**src/rtl/ip_decoder.sv**
```systemverilog
// ip_decoder
//   Receive side of the IP layer. Parses one IPv4 packet from a 32-bit
//   big-endian word stream, verifies the header checksum (options included),
//   skips option words and forwards payload words to the transport decoders.
//
// Build option:
//   IP_DEST_FILTER_EN  when defined, checksum-good packets whose destination
//                      is neither LOCAL_IP nor broadcast are dropped silently.
//
// Parameters:
//   LOCAL_IP       this node's address (used only with IP_DEST_FILTER_EN)
//   CHECK_VERSION  1: version != 4 is a header error, 0: version ignored
//
// Ports:
//   clk, reset            rising-edge clock, async active-high reset
//   data, data_av         input word and its valid qualifier
//   version .. dest_ip    header fields, updated together with hdr_valid
//   hdr_valid             1-cycle pulse: header accepted
//   pkg_data, wr_en       payload word, valid one cycle after acceptance
//   len_out               payload bytes (total_length - 4*IHL)
//   fin                   1-cycle pulse after the final wr_en
//   err_hdr, err_chk      1-cycle pulses: malformed header / bad checksum
module ip_decoder #(
  parameter logic [31:0] LOCAL_IP      = 32'hC0A8_0001,
  parameter int unsigned CHECK_VERSION = 1
) (
  input  logic        clk,
  input  logic        reset,
  input  logic [31:0] data,
  input  logic        data_av,
  output logic [3:0]  version,
  output logic [3:0]  IHL,
  output logic [7:0]  type_of_ser,
  output logic [7:0]  time_to_live,
  output logic [7:0]  protocol,
  output logic [15:0] total_length,
  output logic [15:0] identification,
  output logic [2:0]  flag,
  output logic [12:0] frag_offset,
  output logic [15:0] checksum_out,
  output logic [31:0] src_ip,
  output logic [31:0] dest_ip,
  output logic        hdr_valid,
  output logic [31:0] pkg_data,
  output logic        wr_en,
  output logic [15:0] len_out,
  output logic        fin,
  output logic        err_hdr,
  output logic        err_chk
);

  localparam logic [2:0] S_IDLE    = 3'd0;
  localparam logic [2:0] S_HEADER  = 3'd1;
  localparam logic [2:0] S_OPTION  = 3'd2;
  localparam logic [2:0] S_PAYLOAD = 3'd3;
  localparam logic [2:0] S_DROP    = 3'd4;
  localparam logic [2:0] S_FIN     = 3'd5;

`ifdef IP_DEST_FILTER_EN
  localparam logic FILTER_ON = 1'b1;
`else
  localparam logic FILTER_ON = 1'b0;
`endif

  logic [2:0]  r_state;
  logic [2:0]  r_hdr_cnt;
  logic [3:0]  r_opt_left;
  logic [15:0] r_acc;
  logic [15:0] r_bytes_left;
  logic [15:0] r_len_out;
  // r_hw: words being captured; r_pw: published copy, updated with hdr_valid
  logic [31:0] r_hw [0:4];
  logic [31:0] r_pw [0:4];
  logic [31:0] r_pkg_data;
  logic        r_wr_en;
  logic        r_hdr_valid;
  logic        r_fin;
  logic        r_err_hdr;
  logic        r_err_chk;

  logic [15:0] w_acc_nxt;
  logic [3:0]  w_ver;
  logic [3:0]  w_ihl;
  logic [15:0] w_tl;
  logic [15:0] w_hdr_bytes;
  logic [15:0] w_len;
  logic        w_hdr_bad;
  logic        w_sum_ok;
  logic [31:0] w_dest;
  logic        w_foreign;
  logic        w_accept;
  logic        w_last_word;
  logic [15:0] w_bytes_dec;
  logic        w_eval;

  function automatic logic [15:0] oc_add(input logic [15:0] a, input logic [15:0] b);
    logic [16:0] s;
    s = {1'b0, a} + {1'b0, b};
    return s[15:0] + {15'd0, s[16]};
  endfunction

  assign w_acc_nxt   = oc_add(oc_add(r_acc, data[31:16]), data[15:0]);
  assign w_ver       = r_hw[0][31:28];
  assign w_ihl       = r_hw[0][27:24];
  assign w_tl        = r_hw[0][15:0];
  assign w_hdr_bytes = {10'd0, w_ihl, 2'b00};
  assign w_len       = w_tl - w_hdr_bytes;
  assign w_hdr_bad   = ((CHECK_VERSION != 0) && (w_ver != 4'd4)) ||
                       (w_ihl < 4'd5) || (w_tl < w_hdr_bytes);
  assign w_sum_ok    = (w_acc_nxt == 16'hFFFF);
  // With IHL=5 the destination word is on the bus during evaluation
  assign w_dest      = (r_state == S_HEADER) ? data : r_hw[4];
  assign w_foreign   = (w_dest != LOCAL_IP) && (w_dest != '1);
  assign w_accept    = w_sum_ok && !(FILTER_ON && w_foreign);
  assign w_last_word = (r_bytes_left <= 16'd4);
  assign w_bytes_dec = w_last_word ? '0 : (r_bytes_left - 16'd4);

  // Checksum verdict happens on the last header/option word of the header
  assign w_eval = data_av &&
                  (((r_state == S_HEADER) && (r_hdr_cnt == 3'd4) && !w_hdr_bad && (w_ihl == 4'd5)) ||
                   ((r_state == S_OPTION) && (r_opt_left == 4'd1)));

  always_ff @(posedge clk or posedge reset) begin
    if (reset) begin
      r_state      <= S_IDLE;
      r_hdr_cnt    <= '0;
      r_opt_left   <= '0;
      r_acc        <= '0;
      r_bytes_left <= '0;
      r_len_out    <= '0;
      for (int unsigned i = 0; i < 5; i++) begin
        r_hw[i] <= '0;
        r_pw[i] <= '0;
      end
      r_pkg_data   <= '0;
      r_wr_en      <= 1'b0;
      r_hdr_valid  <= 1'b0;
      r_fin        <= 1'b0;
      r_err_hdr    <= 1'b0;
      r_err_chk    <= 1'b0;
    end else begin
      r_wr_en     <= 1'b0;
      r_hdr_valid <= 1'b0;
      r_fin       <= 1'b0;
      r_err_hdr   <= 1'b0;
      r_err_chk   <= 1'b0;

      case (r_state)
        S_IDLE: begin
          if (data_av) begin
            r_hw[0]   <= data;
            r_acc     <= oc_add(data[31:16], data[15:0]);
            r_hdr_cnt <= 3'd1;
            r_state   <= S_HEADER;
          end
        end
        S_HEADER: begin
          if (data_av) begin
            for (int unsigned i = 1; i < 5; i++) begin
              if (r_hdr_cnt == 3'(i)) r_hw[i] <= data;
            end
            r_acc     <= w_acc_nxt;
            r_hdr_cnt <= r_hdr_cnt + 3'd1;
            if (r_hdr_cnt == 3'd4) begin
              if (w_hdr_bad) begin
                r_err_hdr <= 1'b1;
                r_state   <= S_IDLE;
              end else if (w_ihl != 4'd5) begin
                r_opt_left <= w_ihl - 4'd5;
                r_state    <= S_OPTION;
              end
            end
          end
        end
        S_OPTION: begin
          if (data_av) begin
            r_acc      <= w_acc_nxt;
            r_opt_left <= r_opt_left - 4'd1;
          end
        end
        S_PAYLOAD: begin
          if (data_av) begin
            r_pkg_data   <= data;
            r_wr_en      <= 1'b1;
            r_bytes_left <= w_bytes_dec;
            if (w_last_word) r_state <= S_FIN;
          end
        end
        S_DROP: begin
          if (r_bytes_left == 16'd0) begin
            r_state <= S_IDLE;
          end else if (data_av) begin
            r_bytes_left <= w_bytes_dec;
            if (w_last_word) r_state <= S_IDLE;
          end
        end
        S_FIN: begin
          r_fin   <= 1'b1;
          r_state <= S_IDLE;
        end
        default: r_state <= S_IDLE;
      endcase

      // Header verdict overrides the state chosen above
      if (w_eval) begin
        r_bytes_left <= w_len;
        if (!w_sum_ok) begin
          r_err_chk <= 1'b1;
          r_state   <= S_DROP;
        end else if (!w_accept) begin
          r_state <= S_DROP;
        end else begin
          r_hdr_valid <= 1'b1;
          r_len_out   <= w_len;
          for (int unsigned i = 0; i < 4; i++) r_pw[i] <= r_hw[i];
          r_pw[4] <= w_dest;
          r_state <= (w_len == 16'd0) ? S_FIN : S_PAYLOAD;
        end
      end
    end
  end

  assign version        = r_pw[0][31:28];
  assign IHL            = r_pw[0][27:24];
  assign type_of_ser    = r_pw[0][23:16];
  assign total_length   = r_pw[0][15:0];
  assign identification = r_pw[1][31:16];
  assign flag           = r_pw[1][15:13];
  assign frag_offset    = r_pw[1][12:0];
  assign time_to_live   = r_pw[2][31:24];
  assign protocol       = r_pw[2][23:16];
  assign checksum_out   = r_pw[2][15:0];
  assign src_ip         = r_pw[3];
  assign dest_ip        = r_pw[4];
  assign hdr_valid      = r_hdr_valid;
  assign pkg_data       = r_pkg_data;
  assign wr_en          = r_wr_en;
  assign len_out        = r_len_out;
  assign fin            = r_fin;
  assign err_hdr        = r_err_hdr;
  assign err_chk        = r_err_chk;

endmodule

```
**config.mk**
```make
export PLATFORM = ihp-sg13g2
export DESIGN_NAME = ip_decoder
export DESIGN_NICKNAME = d
export VERILOG_FILES = /design/src/rtl/ip_decoder.sv
export SDC_FILE = /design/constraint.sdc
export NUM_CORES = 1
export LEC_CHECK = 0
export CAP_MARGIN = 20
export CORE_UTILIZATION = 55
export CTS_CLUSTER_SIZE = 6
export DETAILED_ROUTE_END_ITERATION = 8
export DONT_BUFFER_PORTS = 1
export HOLD_SLACK_MARGIN = 0.05
export PLACE_DENSITY_LB_ADDON = 0.12
export SYNTH_ARGS = -nofsm -noshare
export SYNTH_HDL_FRONTEND = slang
export SYNTH_SLANG_ARGS = --single-unit
```
**constraint.sdc**
```tcl
create_clock -name clk -period 10.7 [get_ports clk]
set_clock_uncertainty 0.2 [all_clocks]
set_input_delay 0.535 -clock clk [delete_from_list [all_inputs] [get_ports clk]]
set_output_delay 0.535 -clock clk [all_outputs]
set_load 0.05 [all_outputs]
```
==> impl_metrics.tcl, run 1 <==
set metrics [dict create \
    status "finished, violations left" \
    violations "fanout limit" \
    chipHeight_um 310 \
    via_per_inst 7.37 \
    grt_pass1_wl_mm 134 \
    drv_slew 0 \
    path_max_fanout 8 \
    whs_path_depth 1 \
    vias 17000 \
    worst-path-stages 28 \
    drtPass1Iterations 5 \
    cts_buffers 86 \
    ys_ff_latch 413 \
    synth_nets 2313 \
    power_density_mw_per_mm2 143 \
    detail_route.wl_per_cell_um 40.1 \
    antenna_found_initial 2 \
    synth_cell_types 35 \
    port_buffers 0 \
    tns_ns 0 \
    grtUsageTotal_pct 12.1 \
    die-area_mm2 0.0960 \
    clkPwrFrac_pct 29.0 \
    clock_sinks 413 \
    synthFlopType "dfrbpq_1" \
    wl_mm 92.6 \
    grt_pass1_vias 16800 \
    grt_overflow 0 \
    clock_latency_ns 0.42 \
    cpLargestDelayFamily "compound AO/OA/AOI/OAI gates" \
    rsz0062_at_grt "false" \
    critPathSlowestCell "nand4_1" \
    internal_power_mw 4.54 \
    p_comb_share_pct 26.6 \
    cp-start-kind "flip-flop" \
    critical_path_class "flip-flop to flip-flop" \
    die_x_um 310 \
    yosysWarnings 1 \
    cp_common_cell "buf_1" \
    syn_area_mm2 0.0416 \
    drv_cap 0 \
    setup-violations-final 0 \
    p_leak_nw 2200 \
    core_area_mm2 0.0747 \
    min_period_ns 6.39 \
    ys_top_cells_by_area "dfrbpq_1 49%, mux2_1 16%, o21ai_1 4.5%, xnor2_1 3.5%, nand2_1 3.3%" \
    start_util_pct 55.6 \
    synth_top_cell_by_area "dfrbpq_1" \
    gp_congestion 0.522 \
    area_growth_pct 7.88 \
    wl_metal2_mm 46.1 \
    worstPathRequired_ns 10.79 \
    wl_metal4_mm 3.47 \
    crit_start "r_acc[0]" \
    crit_path_end_kind "flip-flop" \
    hold_buffers 14 \
    wl_metal3_mm 43.0 \
    synth-seq-area-share_pct 48.7 \
    ir_drop_v 0.00246 \
    hold_path.class "input port to flip-flop" \
    switchingPower_mw 1.85 \
    critical_path_buf_inv_count 7 \
    finalCritPeriodShare_pct 59.8 \
    reg2reg_from "r_acc[0]" \
    clk_pin_slew_worst_paths_ns 0.02 \
    swShare_pct 28.9 \
    seqPwrFrac_pct 44.4 \
    drv_fanout 1 \
    setup_slack_ns 4.31 \
    total_power_mw 6.39 \
    htreeDepth 4 \
    finalHoldViolations 0 \
    yosysTopAreaCellShare_pct 48.7 \
    tightest_slew_ns 1.19 \
    rows 72 \
    drc 0 \
    avgSynthCellArea_um2 18.2 \
    ff2ff_path_depth 28 \
    worstHoldStart "data[24]" \
    max_stage_delay_ns 0.55 \
    drtAntennaViolNets 0 \
    nets 2333 \
    cp.arrival_ns 6.49 \
    hpwl_mm 69.7 \
    slew_headroom_pct 52.4 \
    num_io_pins 248 \
    post_cts_resized 0 \
    syn_inst 2278 \
    first_iter_violations 991 \
    max_freq_ghz 0.156 \
    dp_slack_ns 4.17 \
    cts_tree "done" \
    cts_buffer_depth 3 \
    layout-drive-gt1-share_pct 5.07 \
    taps 0 \
    post-cts-setup-buffer-count 0 \
    cts.root.buffer_cell "buf_8" \
    grt_max_degree 22 \
    n_antenna_cell 0 \
]
stage by stage:
| step | hold WS [ns] | utilization (%) | instances | instance area [um^2] |
|---|---|---|---|---|
| 2_1_floorplan | 0.0623 | - | 2278 | 41600 |
| 3_3_place_gp | 0.0707 | 53.6 | 2183 | 40000 |
| 3_5_place_dp | 0.0767 | 53.6 | 2183 | 40000 |
| 4_1_cts | 0.0506 | 59.7 | 2295 | 44600 |
| 5_1_grt | 0.0510 | 60.0 | 2308 | 44800 |
| 6_report | 0.0579 | 60.0 | 2308 | 44800 |
state kept, by name (all words and copies together) (netlist names), 4 cells and up:
name,flops
src_ip,32
identification,16
time_to_live,8
IHL,4
pkg_data,32
r_acc,16
r_opt_left,4
checksum_out,16
protocol,8
total_length,14
dest_ip,32
r_hw,160
frag_offset,13
type_of_ser,8
len_out,16
version,4
r_bytes_left,16
layout make-up:
type | instances | area, um^2
Fill cell | 3623 | 29900
Timing Repair Buffer | 200 | 1700
Clock buffer | 97 | 4380
Inverter | 57 | 310
Clock inverter | 1 | 5.44
Multi-Input combinational cell | 1540 | 18200
Sequential cell | 413 | 20200
synthesized netlist by cell type, types with 26 or more instances:
cell type	number
dfrbpq_1	413
buf_2	40
nand2b_1	31
or2_1	27
nand3_1	41
buf_1	188
nor2b_1	26
nand2_1	191
mux2_1	367
nor3_1	58
a22oi_1	42
xnor2_1	99
xor2_1	27
a21oi_1	89
nor4_1	30
inv_1	57
o21ai_1	206
a21o_1	32
a221oi_1	36
nor2_1	125
layer usage:
layer | vias to the layer above | part of all wire (%) | global-route usage, %
Metal5 | - | 0.046 | 0
Metal4 | 4 | 3.7 | 0.593
Metal3 | 494 | 46 | 20.2
Metal2 | 8256 | 50 | 28.5
Metal1 | 8262 | - | -
logic make-up (layout without fill, tap and decap cells):
family,after synthesis,count (layout),synth area share [%]
and+or+nand+nor,633,633,13.3
buffers and inverters,325,355,7.49
AOI/OAI and AO/OA,414,414,10.1
xor gates and xnor gates,126,126,4.40
muxes,367,367,16.0
DFF,413,413,48.7
power by group through the flow:
stage	combinational, mW	sequential, mW	clock (mW)
detailed placement	1.65	2.85	0
global route	1.86	2.87	1.92
floorplan	1.43	2.78	0
CTS	1.66	2.84	1.85
global placement	1.62	2.85	0
finish	1.70	2.84	1.85
worst paths after layout:
check / to / slack (ns)
max: checksum_out[2] / 4.31
min: r_hw[24] / 0.06
max reg2reg: checksum_out[2] / 4.31
min reg2reg: r_hw[0] / 0.09
max in group asynchronous: identification[7] / 8.47
min in group asynchronous: flag[2] / 0.16
worst register-to-register path: cells and delay by family (launching register included):
family / cells / stage delay, ns
buffers and inverters: 7 / 1.59
flip-flops: 1 / 0.27
AO/OA/AOI/OAI: 12 / 2.01
XOR/XNOR: 1 / 0.32
multiplexers: 1 / 0.20
AND/OR/NAND/NOR: 7 / 1.69
layout by cell type, fill, tap and decap left out, types with 41 or more instances in the layout:
cell	synthesis	routed
nor2_1	125	125
nor3_1	58	58
a22oi_1	42	42
mux2_1	367	367
buf_16	14	96
buf_1	188	173
o21ai_1	206	206
inv_1	57	58
dfrbpq_1	413	413
nand3_1	41	41
xnor2_1	99	99
nand2_1	191	191
a21oi_1	89	89
Note: power is estimated with default switching activity, not from simulation.
==> inputs of run 2 (changes only) <==
Clock period 10.7 ns to 6.62 ns, I/O delays scaled along.
==> run 2 against run 1 <==
Effect of this change:
- the flow still finishes with violations (fanout limit)
- total power up 62%
- sequential share of layout area down 0.19 points
- die area unchanged
- critical endpoint is now dest_ip[21]
- largest power group unchanged
- highest routed layer unchanged
==> impl_metrics.tcl, run 2 (synthesis gave the netlist of run 1 again) <==
set metrics [dict create \
    final_cell_mix "413 x dfrbpq_1, 367 x mux2_1, 206 x o21ai_1" \
    path_max_fanout 14 \
    crit_start "data[19]" \
    status "finished, violations left" \
    worstHoldStart "data[22]" \
    wl_mm 92.5 \
    cp.arrival_ns 5.88 \
    max_freq_ghz 0.173 \
    drv_fanout 1 \
    post-cts-setup-buffer-count 0 \
    drtPass1Iterations 4 \
    max_flop_register "r_hw" \
    cts_tree "done" \
    die_x_um 310 \
    min_period_ns 5.79 \
    drc 0 \
    p_leak_nw 2200 \
    layout-drive-gt1-share_pct 5.22 \
    cp_common_cell "or3_1" \
    vias 17100 \
    detail_route.wl_per_cell_um 39.9 \
    layout_commonest_cell "dfrbpq_1" \
    grtUsageTotal_pct 12.3 \
    cp-start-kind "input port" \
    n_antenna_cell 0 \
    crit_path_end_kind "flip-flop" \
    violations "fanout limit" \
    nets 2344 \
    worstPathRequired_ns 6.70 \
    final_core_util_pct 60.3 \
    clk_pin_slew_worst_paths_ns 0.02 \
    hpwl_mm 69.1 \
    wl_metal2_mm 45.8 \
    finalCritPeriodShare_pct 87.5 \
    fill_cells 3586 \
    gp_congestion 0.522 \
    htreeDepth 4 \
    die-area_mm2 0.0960 \
    hold_path.class "input port to flip-flop" \
    drtAntennaViolNets 0 \
    drv_cap 0 \
    finalHoldViolations 0 \
    slew_headroom_pct 40.3 \
    port_buffers 0 \
    max_stage_delay_ns 0.61 \
    cts_buffers 86 \
    critPathSlowestCell "dlygate4sd3_1" \
    ir_drop_v 0.00931 \
    num_io_pins 248 \
    clock_sinks 413 \
    rows 72 \
    drv_slew 0 \
    tns_ns 0 \
    rsz0062_at_grt "false" \
    core_area_mm2 0.0747 \
    antenna_found_initial 1 \
    chipHeight_um 310 \
    cts_buffer_depth 3 \
    grt_max_degree 21 \
    power_density_mw_per_mm2 230 \
    critical_path_buf_inv_count 6 \
    grt_pass1_vias 16900 \
    largest_register_ffs 160 \
    wl_metal4_mm 3.46 \
    via_per_inst 7.38 \
    grt_overflow 0 \
    grt_pass1_wl_mm 135 \
    setup-violations-final 0 \
    critical_path_class "input port to flip-flop" \
    taps 0 \
    clock_latency_ns 0.41 \
    first_iter_violations 1032 \
    start_util_pct 55.6 \
    cts.root.buffer_cell "buf_8" \
    reg2reg_from "r_acc[0]" \
    tightest_slew_ns 1.50 \
    wl_metal3_mm 42.9 \
    cpLargestDelayFamily "compound AO/OA/AOI/OAI gates" \
    area_growth_pct 8.33 \
]
==> run 2: final timing paths <==
| check | to | slack [ns] | depth (start not counted) |
|---|---|---|---|
| setup / recovery | dest_ip[21] | 0.83 | 26 |
| max in group asynchronous | len_out[7] | 4.18 | 9 |
| min in group asynchronous | pkg_data[4] | 0.32 | 2 |
| hold / removal | r_hw[150] | 0.07 | 2 |
| setup reg to reg | dest_ip[21] | 1.03 | 25 |
| hold reg to reg | r_hw[23] | 0.08 | 2 |
==> run 2: through the flow <==
step / hold slack, ns / cell area, um^2 / instances / setup slack [ns] / power (mW)
after floorplan: 0.0623 / 41600 / 2278 / 2.38 / 6.76
after global placement: 0.0719 / 40000 / 2183 / 1.20 / 7.22
after detailed placement: 0.0753 / 40000 / 2183 / 1.11 / 7.28
after CTS: 0.0544 / 45000 / 2319 / 0.960 / 10.3
after global routing: 0.0663 / 45000 / 2319 / 0.493 / 10.8
final: 0.0667 / 45000 / 2319 / 0.826 / 10.4
==> run 2: report_power, final <==
group	internal (mW)	total, mW	switching (mW)
Clock	2.11	2.99	0.881
Sequential	4.12	4.59	0.462
Combinational	1.11	2.77	1.66
Total	7.34	10.4	3.01
==> run 2: repair_timing <==
| item | CTS | global route |
|---|---|---|
| setup endpoints to repair | 0 | 0 |
| endpoints found under the hold margin | 220 | 0 |
| hold buffers | 38 | 0 |
| resized for setup | 0 | 0 |
==> run 2: area by class of cell <==
class                      count  area, um^2  share of cell area (%)
clock buffer                  97        4380                    9.72
clock inverter                 1        5.44                  0.0121
inverter                      57         312                   0.693
timing repair buffer         211        1880                    4.18
multi-input combinational   1540       18200                    40.5
sequential                   413       20200                    44.9
==> run 2: metal layers <==
layer,part of all wire [%],track usage (%)
Metal5,0.34,0.0706
Metal3,46,20.5
Metal4,3.7,0.0835
Metal2,50,29.1
